[config.mk]
export PLATFORM = asap7
export DESIGN_NAME = gpio_irq
export DESIGN_NICKNAME = d
export VERILOG_FILES = /design/src/rtl/gpio_irq.sv
export SDC_FILE = /design/constraint.sdc
export NUM_CORES = 1
export LEC_CHECK = 0
export BUFFER_PORTS_ARGS = -buffer_cell BUFx2_ASAP7_75t_R
export CAP_MARGIN = 5
export CORE_ASPECT_RATIO = 0.9
export CORE_MARGIN = 1.5
export CORE_UTILIZATION = 52
export CORNER = BC
export CTS_CLUSTER_SIZE = 10
export DETAILED_ROUTE_END_ITERATION = 10
export PLACE_DENSITY = 0.86
export SLEW_MARGIN = 10
export SYNTH_ARGS = -nofsm -noshare
export SYNTH_HDL_FRONTEND = slang
export SYNTH_SLANG_ARGS = --single-unit
[constraint.sdc]
# times in ps, capacitances in fF
create_clock -name clk -period 240 [get_ports clk]
set_input_delay 60 -clock clk [delete_from_list [all_inputs] [get_ports clk]]
set_output_delay 60 -clock clk [all_outputs]
set_load 2 [all_outputs]
[src/rtl/gpio_irq.sv]
// GPIO with per-pin direction, atomic set/clear/toggle, input synchronizer and edge interrupts.
// Reads are combinational; pad edge reaches irq after SYNC_STAGES+2 clk edges; no bus stalls.
module gpio_irq #(
   parameter int               WIDTH       = 16,
   parameter int               SYNC_STAGES = 2,
   parameter logic [WIDTH-1:0] OUT_RESET   = '0
) (
   input  logic             clk,
   input  logic             rst,
   input  logic [31:0]      bAddr,
   input  logic [31:0]      bWData,
   input  logic             bSel,
   input  logic             bWrite,
   input  logic [1:0]       mem_size,
   output logic [31:0]      bRData,
   input  logic [WIDTH-1:0] gpioInput,
   output logic [WIDTH-1:0] gpioOutput,
   output logic [WIDTH-1:0] gpioOutEn,
   output logic             irq
);

   localparam int            CW      = $clog2(SYNC_STAGES + 2);
   localparam logic [CW-1:0] ARM_MAX = CW'(SYNC_STAGES + 1);

   logic [SYNC_STAGES-1:0][WIDTH-1:0] sync_ff;
   logic [WIDTH-1:0] sync, prev, rise, fall, w1c_mask, wdata;
   logic [WIDTH-1:0] data_out, dir, irq_en, rise_en, fall_en, status;
   logic [CW-1:0]    arm_cnt;
   logic             armed, we;
   logic [5:0]       off;
   logic [WIDTH-1:0] reg_val;
   logic [31:0]      rd_ext;
   logic             unused_bits;

   assign off   = bAddr[5:0];
   assign we    = bSel & bWrite;
   assign wdata = bWData[WIDTH-1:0];
   assign sync  = sync_ff[SYNC_STAGES-1];
   assign armed = (arm_cnt == ARM_MAX);

   // Edges are suppressed until the synchronizer and prev hold real pad data after reset.
   assign rise     = armed ? (sync & ~prev) : '0;
   assign fall     = armed ? (~sync & prev) : '0;
   assign w1c_mask = (we && off == 6'h18) ? wdata : '0;

   assign unused_bits = ^{bAddr[31:6], bWData};

   always_ff @(posedge clk or negedge rst) begin
      if (!rst) begin
         sync_ff <= '0;
         prev    <= '0;
         arm_cnt <= '0;
      end else begin
         sync_ff <= {sync_ff[SYNC_STAGES-2:0], gpioInput};
         prev    <= sync;
         if (!armed) arm_cnt <= arm_cnt + CW'(1);
      end
   end

   always_ff @(posedge clk or negedge rst) begin
      if (!rst) begin
         data_out <= OUT_RESET;
         dir      <= '0;
         irq_en   <= '0;
         rise_en  <= '0;
         fall_en  <= '0;
      end else if (we) begin
         case (off)
            6'h04:   data_out <= wdata;
            6'h08:   dir      <= wdata;
            6'h0C:   irq_en   <= wdata;
            6'h10:   rise_en  <= wdata;
            6'h14:   fall_en  <= wdata;
            6'h1C:   data_out <= data_out | wdata;
            6'h20:   data_out <= data_out & ~wdata;
            6'h24:   data_out <= data_out ^ wdata;
            default: ;
         endcase
      end
   end

   // A new event in the same cycle as a W1C keeps the bit set.
   always_ff @(posedge clk or negedge rst) begin
      if (!rst) begin
         status <= '0;
         irq    <= 1'b0;
      end else begin
         status <= (status & ~w1c_mask) | (rise & rise_en) | (fall & fall_en);
         irq    <= |(status & irq_en);
      end
   end

   always_comb begin
      reg_val = '0;
      case (off)
         6'h00:   reg_val = sync;
         6'h04:   reg_val = data_out;
         6'h08:   reg_val = dir;
         6'h0C:   reg_val = irq_en;
         6'h10:   reg_val = rise_en;
         6'h14:   reg_val = fall_en;
         6'h18:   reg_val = status;
         default: reg_val = '0;
      endcase
      rd_ext = '0;
      rd_ext[WIDTH-1:0] = reg_val;
      case (mem_size)
         2'b00:   bRData = rd_ext;
         2'b01:   bRData = {16'h0000, rd_ext[15:0]};
         2'b10:   bRData = {24'h000000, rd_ext[7:0]};
         default: bRData = 32'h0;
      endcase
   end

   assign gpioOutput = data_out;
   assign gpioOutEn  = dir;

endmodule

-- Yosys cells after proc, flatten, opt, wreduce, memory -nomap -nowiden
Index checks and enable logic that the tools add are counted.
- register bits after elaboration: 147
- bits in latches: 0
- bits in writable memories: 0
- memory bits (read-only): 0
- input port bits: 86
- output and inout port bits: 65
- word-level logic and storage cells: 57
- memories kept: 0
- add/subtract/negate cells: 1
- $mul: 0
- divide/modulo/power cells: 0
- order comparisons: 0
- equal/unequal tests: 12
- shift-type cells: 0
- mux-type cells: 6
- bitwise logic cells: 16
- reductions and logical operators: 11
- operator list (operator ; count):
    $and 16x16->16 ; 7
    $pmux 16 s7 ; 1
    $not 16->16 ; 4
    $pmux 16 s4 ; 1
    $mux 16 ; 3
    $or 16x16->16 ; 3
    $pmux 16 s2 ; 1
    $eq 6x5->1 const B ; 4
    $reduce_or 16->1 ; 1
    $xor 16x16->16 ; 1
    $eq 6x4->1 const B ; 2
    $eq 6x6->1 const B ; 2
    $reduce_and 2->1 ; 5
    $eq 6x3->1 const B ; 1
    $logic_not 6->1 ; 1
    $eq 2x2->1 const B ; 2
    $reduce_bool 4->1 ; 1
    $add 2x1->2 const B ; 1
    $eq 2x1->1 const B ; 1
    $logic_not 2->1 ; 1
    $reduce_or 2->1 ; 1
    $and 1x1->1 ; 1
    $logic_and 1x1->1 ; 1

-- Depth between registers and ports, before layout
Gate-level depths: netlist of run 1.
- depth after elaboration: 7
- mapped depth: 8
- gate-level depth less buffers: 5

-- Worst setup path after synthesis of run 1
No wires, ideal clock.
- path type: input to output
- start point: in bAddr[4]
- end point: out bRData[5]
- data arrival time: 197.1 ps
- required time: 180.0 ps
- path slack: -17.1 ps
- cell stages on the path: 6
- buffers on the path: 1
- cell sequence: OR4x1 -> OR3x2 -> BUFx2 -> OA22x2 -> AND3x1 -> NOR2x1
- longest elaborated chain between the ends: 3
- elaborated cells on any way between the ends: 9
- those cells by class: eq/ne (6); mux (2); reduce/logical (1)
- ends and longest elaborated chain (item ; line ; text):
    start: declaration ; 10 ; input logic [31:0] bAddr,
    $eq 6x5->1 (tied with other cells) ; 95 ; case (off)
    $pmux 16 s7 (*) ; 95 ;
    $pmux 16 s2 (*) ; 107 ; case (mem_size)
    end: declaration ; 15 ; output logic [31:0] bRData,
Every way passes the cells marked *; elsewhere a longest branch is shown, timed or not.

-- Worst setup path after layout of run 1
- start point: in bAddr[4]
- end point: out bRData[12]
The elaborated chain is that of the path after synthesis.

==> results.toml, run 1 <==
[cells_and_area]
nets = 1119
seq_area_um2 = 55.7
multi_input_area_um2 = 46.1
design_area_um2 = 135
antenna_cells = 0
fillers = 1016
drive_gt1_frac = 0.327
area_delta_synth_final_pct = 22.1

[setup_path]
cp-start-kind = "input port"
cp-endpoint = "bRData[12]"
critPathKind = "in2out"
reg2reg_to = "status[0]"
r2r_cells = 3
rr_startpoint = "arm_cnt[1]"
crit_chain = "BUFx6f -> OR4x2 -> OR3x1 -> BUFx6f -> BUFx6f -> OA222x2 -> AND3x1 -> NOR2x1 -> BUFx3"
slowest_stage = "OR4x2"
critPathRequiredTime_ps = 180
cpPeakStageDelay_ps = 35
critPathBufInv = 4
crit_arrival_ps = 223
cp.depth = 9
cpMostUsedCell = "BUFx6f"
crit_family = "simple AND/OR/NAND/NOR gates"
crit_start = "bAddr[4]"
endpoint_kind = "output port"
critical_path.max_fanout = 7
regToRegSetupSlack_ps = 96

[synth]
synthTopCellsByCount = "DFFASRHQNx1 (147), NAND2x1 (89), INVx1 (86)"
synth_ff_type = "DFFASRHQNx1"
synth_area_um2 = 111
synth.avg_cell_area_um2 = 0.148
yosysMostFrequentCell = "DFFASRHQNx1"
synth_top_area_frac = 0.503
synth_largest_area_cell = "DFFASRHQNx1"
async_flop_share = 1.00
synth_cell_type_count = 27
ys_top_cells_by_area = "DFFASRHQNx1 (50%), NAND2x1 (7.0%), AO21x1 (6.4%)"
synth_warnings = 1
netlist_instances = 750
seq_area_frac_synth = 0.503
ys_seq_elements = 147

[cts]
clock_latency_ps = 63
clkTransAtPathRegs_ps = 14
cts_buffer_depth = 2
cts-buffers-inserted = 17
root_buffer = "BUFx4"
cts-htree-levels = 4
cts_tree = "done"
cts.sinks = 147

[floorplanning]
die-area_um2 = 310
die_h_um = 16.8
initial_core_util = 0.535
fp-row-count = 50
die_x_um = 18.4
core-area_um2 = 207
num_io_pins = 151

[grt]
grt_max_degree = 83
grtUsageTotal = 0.104
grt_first_pass_wirelength_um = 4130
grt_pass1_vias = 7719
grt-ovfl-total = 0

[sta]
fmax_ghz = 3.53
tightest_slew_ps = 215
rsz0062_at_grt = "true"
fin_ws_ps = -43.2
setup_viol = 16
setup_tns_ps = -642
finalHoldViolations = 0
relSlewSlack = 0.329
drv_slew = 0
min_period_ps = 283
fin_crit_sh = 1.18
fin_skew_ps = 4.20

[power_and_ir_drop]
swShare = 0.276
power_density_nw_per_um2 = 15900
power.switching_uw = 591
peakVddDrop_v = 0.0103
intPower_uw = 1550
power_frac_comb = 0.141
p_clk_frac = 0.425
power.leakage_uw = 0.0815
seqPwrFrac = 0.435

[outcome]
status = "finished with violations"
violations = "negative setup slack"

[detailed_routing]
drc = 0
vias = 8423
wl_per_cell_um = 2.32
routed_via_density = 7.35
wl_um = 2660
drtIter0Drc = 250
dr.pass1.iters = 4
postRouteAntennaNets = 0

[placement]
gp_congestion = 0.578
dp_slack_ps = -47.7
port_buffers = 92
postPlaceCellArea_um2 = 127
hpwl_um = 1870

[flow_run]
maxCapViolCount = 0

[hold_path]
hold_path.class = "in2reg"
## worst min path at each step
stage,from,endpoint,slack (ps),depth (start not counted)
2_1_floorplan,sync_ff[0],sync[0],31,1
3_3_place_gp,sync_ff[8],sync[8],31,1
3_5_place_dp,sync_ff[14],sync[14],31,1
4_1_cts,gpioInput[12],sync_ff[12],5,2
5_1_grt,gpioInput[3],sync_ff[3],2,2
6_report,gpioInput[3],sync_ff[3],6,2
## power by group through the flow
stage          sequential (uW)  combinational [uW]  clock, uW
3_3_place_gp               945                 284          0
5_1_grt                    933                 317        944
4_1_cts                    930                 300        910
3_5_place_dp               946                 288          0
2_1_floorplan              934                 207          0
6_report                   932                 302        910
## stage by stage
| step | power [uW] | util | hold WS (ps) | cells |
|---|---|---|---|---|
| floorplan | 1140 | - | 30.8 | 911 |
| global placement | 1230 | 0.614 | 30.9 | 1087 |
| detailed placement | 1230 | 0.614 | 31.1 | 1087 |
| CTS | 2140 | 0.652 | 5.28 | 1144 |
| global route | 2190 | 0.653 | 2.45 | 1146 |
| finish | 2140 | 0.653 | 6.42 | 1146 |
## cells by family after synthesis
kind of cell,share of synthesized area
AOI/OAI and AO/OA,0.235
buffers and inverters,0.0812
DFF,0.503
other,0.000790
and+or+nand+nor,0.179
## worst reg2reg max path, delay by kind of cell (launching register included)
family / cells / stage delay [ps]
AOI/OAI and AO/OA: 2 / 38
DFF: 1 / 49
and+or+nand+nor: 1 / 39
## layout make-up
type | count | area share
Sequential cell | 147 | 0.412
Multi-Input combinational cell | 457 | 0.341
Timing Repair Buffer | 161 | 0.106
Tie cell | 163 | 0.0527
Clock buffer | 26 | 0.0344
Inverter | 86 | 0.0279
Tap cell | 100 | 0.0216
Clock inverter | 6 | 0.00378
## timing repair
item                                   in CTS  in global routing
pin swaps                                  17                  4
setup buffers                               6                  2
endpoints found under the hold margin      18                  0
gates resized for setup                    31                  1
setup endpoints to repair                  16                 16
hold buffers                               18                  0
cloned                                      1                  0
## layer usage
metal / vias up / wire length, um / global-route usage / share of wire
M1: 2950 / - / - / -
M3: 787 / 1360 / 0.220 / 0.51
M4: 90 / 390 / 0.0345 / 0.15
M2: 4596 / 828 / 0.229 / 0.31
M7: - / 0 / 0 / 0
M6: 0 / 0 / 0 / 0
M5: 0 / 81 / 0.0242 / 0.030
## layout by cell type, fill, tap and decap left out
master	synthesis	routed
BUFx12	0	2
DFFASRHQNx1	147	147
OR3x2	2	4
INVx5	0	1
OA22x2	40	40
NAND2x1	89	89
NOR2x1	48	48
AO21x1	81	81
OR3x1	37	36
NOR2x2	2	2
AO32x1	16	16
INVx1	86	85
AND2x2	14	14
OR5x1	5	5
INVx3	0	2
OR4x2	0	1
AND3x1	17	17
OA222x2	16	16
BUFx2	39	95
AOI21x1	1	1
BUFx8	0	3
BUFx12f	2	1
BUFx10	0	16
BUFx6f	5	25
OR2x4	0	1
OA21x2	66	66
BUFx4	0	1
INVx2	0	1
BUFx3	13	44
TIEHIx1	1	147
AND4x1	2	2
TIELOx1	1	16
OR2x2	4	3
OAI21x1	14	14
OR2x6	1	1
INVx4	0	3
Power figures use the tool's default switching activity.
==> inputs of run 2 (changes only) <==
Settings changed: REMOVE_ABC_BUFFERS set to 1.
==> run 2 against run 1 <==
Largest power group unchanged. Sequential power is 0.4% lower. Power is 0.19% higher. Largest cell class unchanged. Critical endpoint is now bRData[13]. Sequential share of layout area is 0.33 points lower. Die area stayed put. The run still ends with negative setup slack unresolved. Via count is 0.47% higher. Setup slack better by 2.3 ps.
==> results.toml, run 2 (same netlist as run 1, synthesis figures left out) <==
[outcome]
status = "finished with violations"
violations = "negative setup slack"

[floorplanning]
die-area_um2 = 310
num_io_pins = 151
die_x_um = 18.4
fp-row-count = 50
core-area_um2 = 207
die_h_um = 16.8
initial_core_util = 0.535

[sta]
fin_ws_ps = -40.9
tightest_slew_ps = 109
fin_crit_sh = 1.17
min_period_ps = 281
fin_skew_ps = 3.64
rsz0062_at_grt = "true"
drv_slew = 0
relSlewSlack = 0.660
setup_viol = 16
finalHoldViolations = 0
fmax_ghz = 3.56

[detailed_routing]
dr.pass1.iters = 4
vias = 8463
wl_um = 2690
drtIter0Drc = 241
drc = 0
postRouteAntennaNets = 0
routed_via_density = 7.30
wl_per_cell_um = 2.32

[cts]
cts-htree-levels = 4
cts-buffers-inserted = 17
cts_tree = "done"
clkTransAtPathRegs_ps = 11
clock_latency_ps = 62
cts_buffer_depth = 2
cts.sinks = 147
root_buffer = "BUFx4"

[setup_path]
endpoint_kind = "output port"
crit_arrival_ps = 221
rr_startpoint = "arm_cnt[1]"
crit_start = "bAddr[4]"
r2r_cells = 3
cp-endpoint = "bRData[13]"
cpMostUsedCell = "BUFx6f"
cp-start-kind = "input port"
critical_path.max_fanout = 8
regToRegSetupSlack_ps = 98
critPathKind = "in2out"
reg2reg_to = "status[4]"
slowest_stage = "OR3x2"
cpPeakStageDelay_ps = 38
cp.depth = 8
critPathRequiredTime_ps = 180
crit_chain = "BUFx6f -> OR4x1 -> OR3x2 -> BUFx6f -> OA22x2 -> AND3x1 -> NOR2x1 -> BUFx3"
critPathBufInv = 3
crit_family = "simple AND/OR/NAND/NOR gates"

[hold_path]
hold_path.class = "in2async"

[placement]
port_buffers = 92
gp_congestion = 0.604
postPlaceCellArea_um2 = 129
hpwl_um = 1870

[grt]
grt-ovfl-total = 0
grt_first_pass_wirelength_um = 4120
grtUsageTotal = 0.105
grt_max_degree = 55
grt_pass1_vias = 7675

[flow_run]
maxCapViolCount = 0

[power_and_ir_drop]
power.switching_uw = 587
fin_total_pwr_uw = 2150
seqPwrFrac = 0.432
intPower_uw = 1560
p_clk_frac = 0.427
power_density_nw_per_um2 = 15800
power_frac_comb = 0.141
power.leakage_uw = 0.0833
swShare = 0.273
peakVddDrop_v = 0.00912

[cells_and_area]
nets = 1134
design_area_um2 = 136
area_delta_synth_final_pct = 23.1
layout_common_cells = "DFFASRHQNx1 (147), TIEHIx1 (147), BUFx2 (91), NAND2x1 (89), INVx1 (86)"
drive_gt1_frac = 0.334
antenna_cells = 0
-- run 2: cell count changes in the layout (fill, tap and decap cells not counted), sizes merged --
| cell | delta |
|---|---|
| OR3 | -1 |
| BUF | +15 |
-- run 2: worst min-delay path by stage --
stage                to        start
2_1_floorplan   sync[0]   sync_ff[0]
3_3_place_gp   sync[10]  sync_ff[10]
3_5_place_dp    sync[0]   sync_ff[0]
4_1_cts         sync[7]          rst
5_1_grt         sync[7]          rst
6_report        sync[7]          rst
-- run 2: area by class of cell --
class / instances / area (um^2)
multi-input combinational: 456 / 46.0
tie: 163 / 7.13
sequential: 147 / 55.7
tap: 100 / 2.92
fill: 993 / 70.8
inverter: 86 / 3.76
clock inverter: 6 / 0.510
timing repair buffer: 177 / 15.6
clock buffer: 25 / 4.68
-- run 2: power groups by stage --
stage	combinational, uW	clock (uW)	sequential (uW)
6_report	302	918	928
5_1_grt	317	953	931
4_1_cts	299	920	927
3_5_place_dp	289	0	944
3_3_place_gp	285	0	943
2_1_floorplan	193	0	934
-- run 2: timing repair --
item                                   CTS  global route
setup buffers                            7             0
setup endpoints to repair               16            16
hold buffers                            16             0
pin swaps                               22             5
gates resized for setup                 26             3
endpoints found under the hold margin   16             0
-- run 2: metrics by stage --
stage               setup slack (ps)   util  hold slack [ps]  TNS [ps]  std cells
floorplan                      -99.6      -             30.8     -5593        852
global placement               -49.3  0.621             30.9      -806       1106
detailed placement             -49.1  0.621             31.3      -824       1106
CTS                            -40.1  0.658             2.82      -598       1160
global route                   -45.0  0.658             1.79      -684       1160
finish                         -40.9  0.658             3.89      -603       1160
-- run 2: metal layers --
layer	up-vias	GRT usage	routed length, um
M1	2977	-	-
M2	4602	0.244	847
M3	788	0.212	1310
M4	96	0.0289	438
M5	0	0.0287	88
M6	0	0	0
M7	-	0	0
==> inputs of run 3 (changes only) <==
Settings changed: SETUP_SLACK_MARGIN set to 50.0.
==> run 3 against run 2 <==
The flow still finishes with violations (negative setup slack). Global-route usage increased by 0.31 points. Critical path depth unchanged. Wire length is 3.8% higher. Combinational power grew 8.3%. Final area increased by 3.8%. Power is 1.1% higher. Sequential share of layout area fell by 1.5 points. Clock-buffer cell count did not move. Fmax rose by 0.59%. Clock skew is 0.21 ps higher. Critical path type unchanged.
==> results.toml, run 3 (same netlist as run 1, synthesis figures left out) <==
[detailed_routing]
vias = 8745
wl_um = 2790
drtIter0Drc = 271
postRouteAntennaNets = 0
routed_via_density = 7.28
wl_per_cell_um = 2.32
drc = 0
dr.pass1.iters = 4

[sta]
setup_tns_ps = -591
drv_slew = 0
setup_viol = 16
fin_skew_ps = 3.85
tightest_slew_ps = 88.0
fmax_ghz = 3.58
hold_ws_ps = 4.12
finalHoldViolations = 0
min_period_ps = 279
fin_ws_ps = -39.3
rsz0062_at_grt = "true"
relSlewSlack = 0.725
fin_crit_sh = 1.16

[setup_path]
slowest_stage = "OR3x2"
cp-start-kind = "input port"
critPathKind = "in2out"
critical_path.max_fanout = 6
critPathBufInv = 3
endpoint_kind = "output port"
crit_arrival_ps = 219
crit_chain = "BUFx6f -> OR4x1 -> OR3x2 -> BUFx3 -> OA22x2 -> AND3x1 -> NOR2x1 -> BUFx2"
critPathRequiredTime_ps = 180
cpPeakStageDelay_ps = 38
crit_family = "simple AND/OR/NAND/NOR gates"

[cells_and_area]
fillers = 947
nets = 1175
multi_input_area_um2 = 46.0
layout_common_cells = "DFFASRHQNx1 (147), TIEHIx1 (147), BUFx3 (125), NAND2x1 (89), AO21x1 (81)"
area_delta_synth_final_pct = 27.7
seq_area_um2 = 55.7
drive_gt1_frac = 0.374
antenna_cells = 0

[cts]
clkTransAtPathRegs_ps = 11
clock_latency_ps = 63
cts.sinks = 147
cts-buffers-inserted = 17
cts-htree-levels = 4
cts_buffer_depth = 2
cts_tree = "done"
root_buffer = "BUFx4"

[flow_run]
maxCapViolCount = 0

[grt]
grt_pass1_vias = 7904
grt-ovfl-total = 0
grt_first_pass_wirelength_um = 4250
grt_max_degree = 55
grtUsageTotal = 0.108

[placement]
gp_congestion = 0.604
port_buffers = 92
hpwl_um = 1870
dp_slack_ps = -49.1

[hold_path]
hold_path.class = "in2async"

[floorplanning]
initial_core_util = 0.535
num_io_pins = 151
fp-row-count = 50
core-area_um2 = 207
die-area_um2 = 310
die_h_um = 16.8
die_x_um = 18.4

[power_and_ir_drop]
peakVddDrop_v = 0.00918
power_density_nw_per_um2 = 15400
power.leakage_uw = 0.0915

[outcome]
violations = "negative setup slack"
status = "finished with violations"
## run 3: worst register-to-register path: stages, from the launching register on
cell,delay (ps)
DFFASRHQNx1,45
BUFx3,19
BUFx3,13
BUFx3,14
NAND2x1,10
OA21x2,17
OA21x2,15
AO32x1,17
## run 3: final cells by class
cell class / count / area share
timing repair buffer: 218 / 0.145
inverter: 86 / 0.0285
tap: 100 / 0.0206
multi-input combinational: 456 / 0.325
tie: 163 / 0.0504
clock inverter: 6 / 0.00361
clock buffer: 25 / 0.0331
sequential: 147 / 0.394
## run 3: timing repair
| action | 4_1_cts | 5_1_grt |
|---|---|---|
| endpoints found under the setup margin | 48 | 64 |
| hold buffers | 16 | 0 |
| gates resized for setup | 86 | 13 |
| setup buffers | 40 | 7 |
| hold endpoints to repair | 16 | 0 |
| cloned | 0 | 1 |
| pin swaps | 22 | 5 |
## run 3: final timing paths
path	startpoint	endpoint	slack (ps)	cells past startpoint
min in group clk	gpioInput[13]	sync_ff[13]	7	2
max in group asynchronous	rst	gpioOutput[9]	168	2
hold / removal	rst	gpioOutEn[7]	4	1
setup / recovery	bAddr[4]	bRData[6]	-39	8
setup reg to reg	gpioOutput[12]	gpioOutput[12]	79	7
hold reg to reg	sync_ff[11]	sync[11]	28	1
## run 3: metal layers
metal,part of all wire,track usage,wire (um),up-vias
M1,-,-,-,3059
M2,0.30,0.246,846,4741
M3,0.49,0.221,1380,855
M4,0.17,0.0309,467,90
M5,0.035,0.0303,99,0
M6,0,0,0,0
M7,0,0,0,-
## run 3: through the flow
stage          power, uW  utilization  instance area (um^2)  cells
2_1_floorplan       1130            -                   113    852
3_3_place_gp        1230        0.621                   129   1106
3_5_place_dp        1230        0.621                   129   1106
4_1_cts             2160        0.678                   140   1193
5_1_grt             2220        0.683                   141   1201
6_report            2170        0.683                   141   1201
## run 3: report_power, final
part	switching (uW)	leakage (uW)	total, uW	internal [uW]
clock	370	0.00473	919	548
sequential	57.4	0.0185	926	868
combinational	165	0.0682	327	162
total	593	0.0915	2170	1580
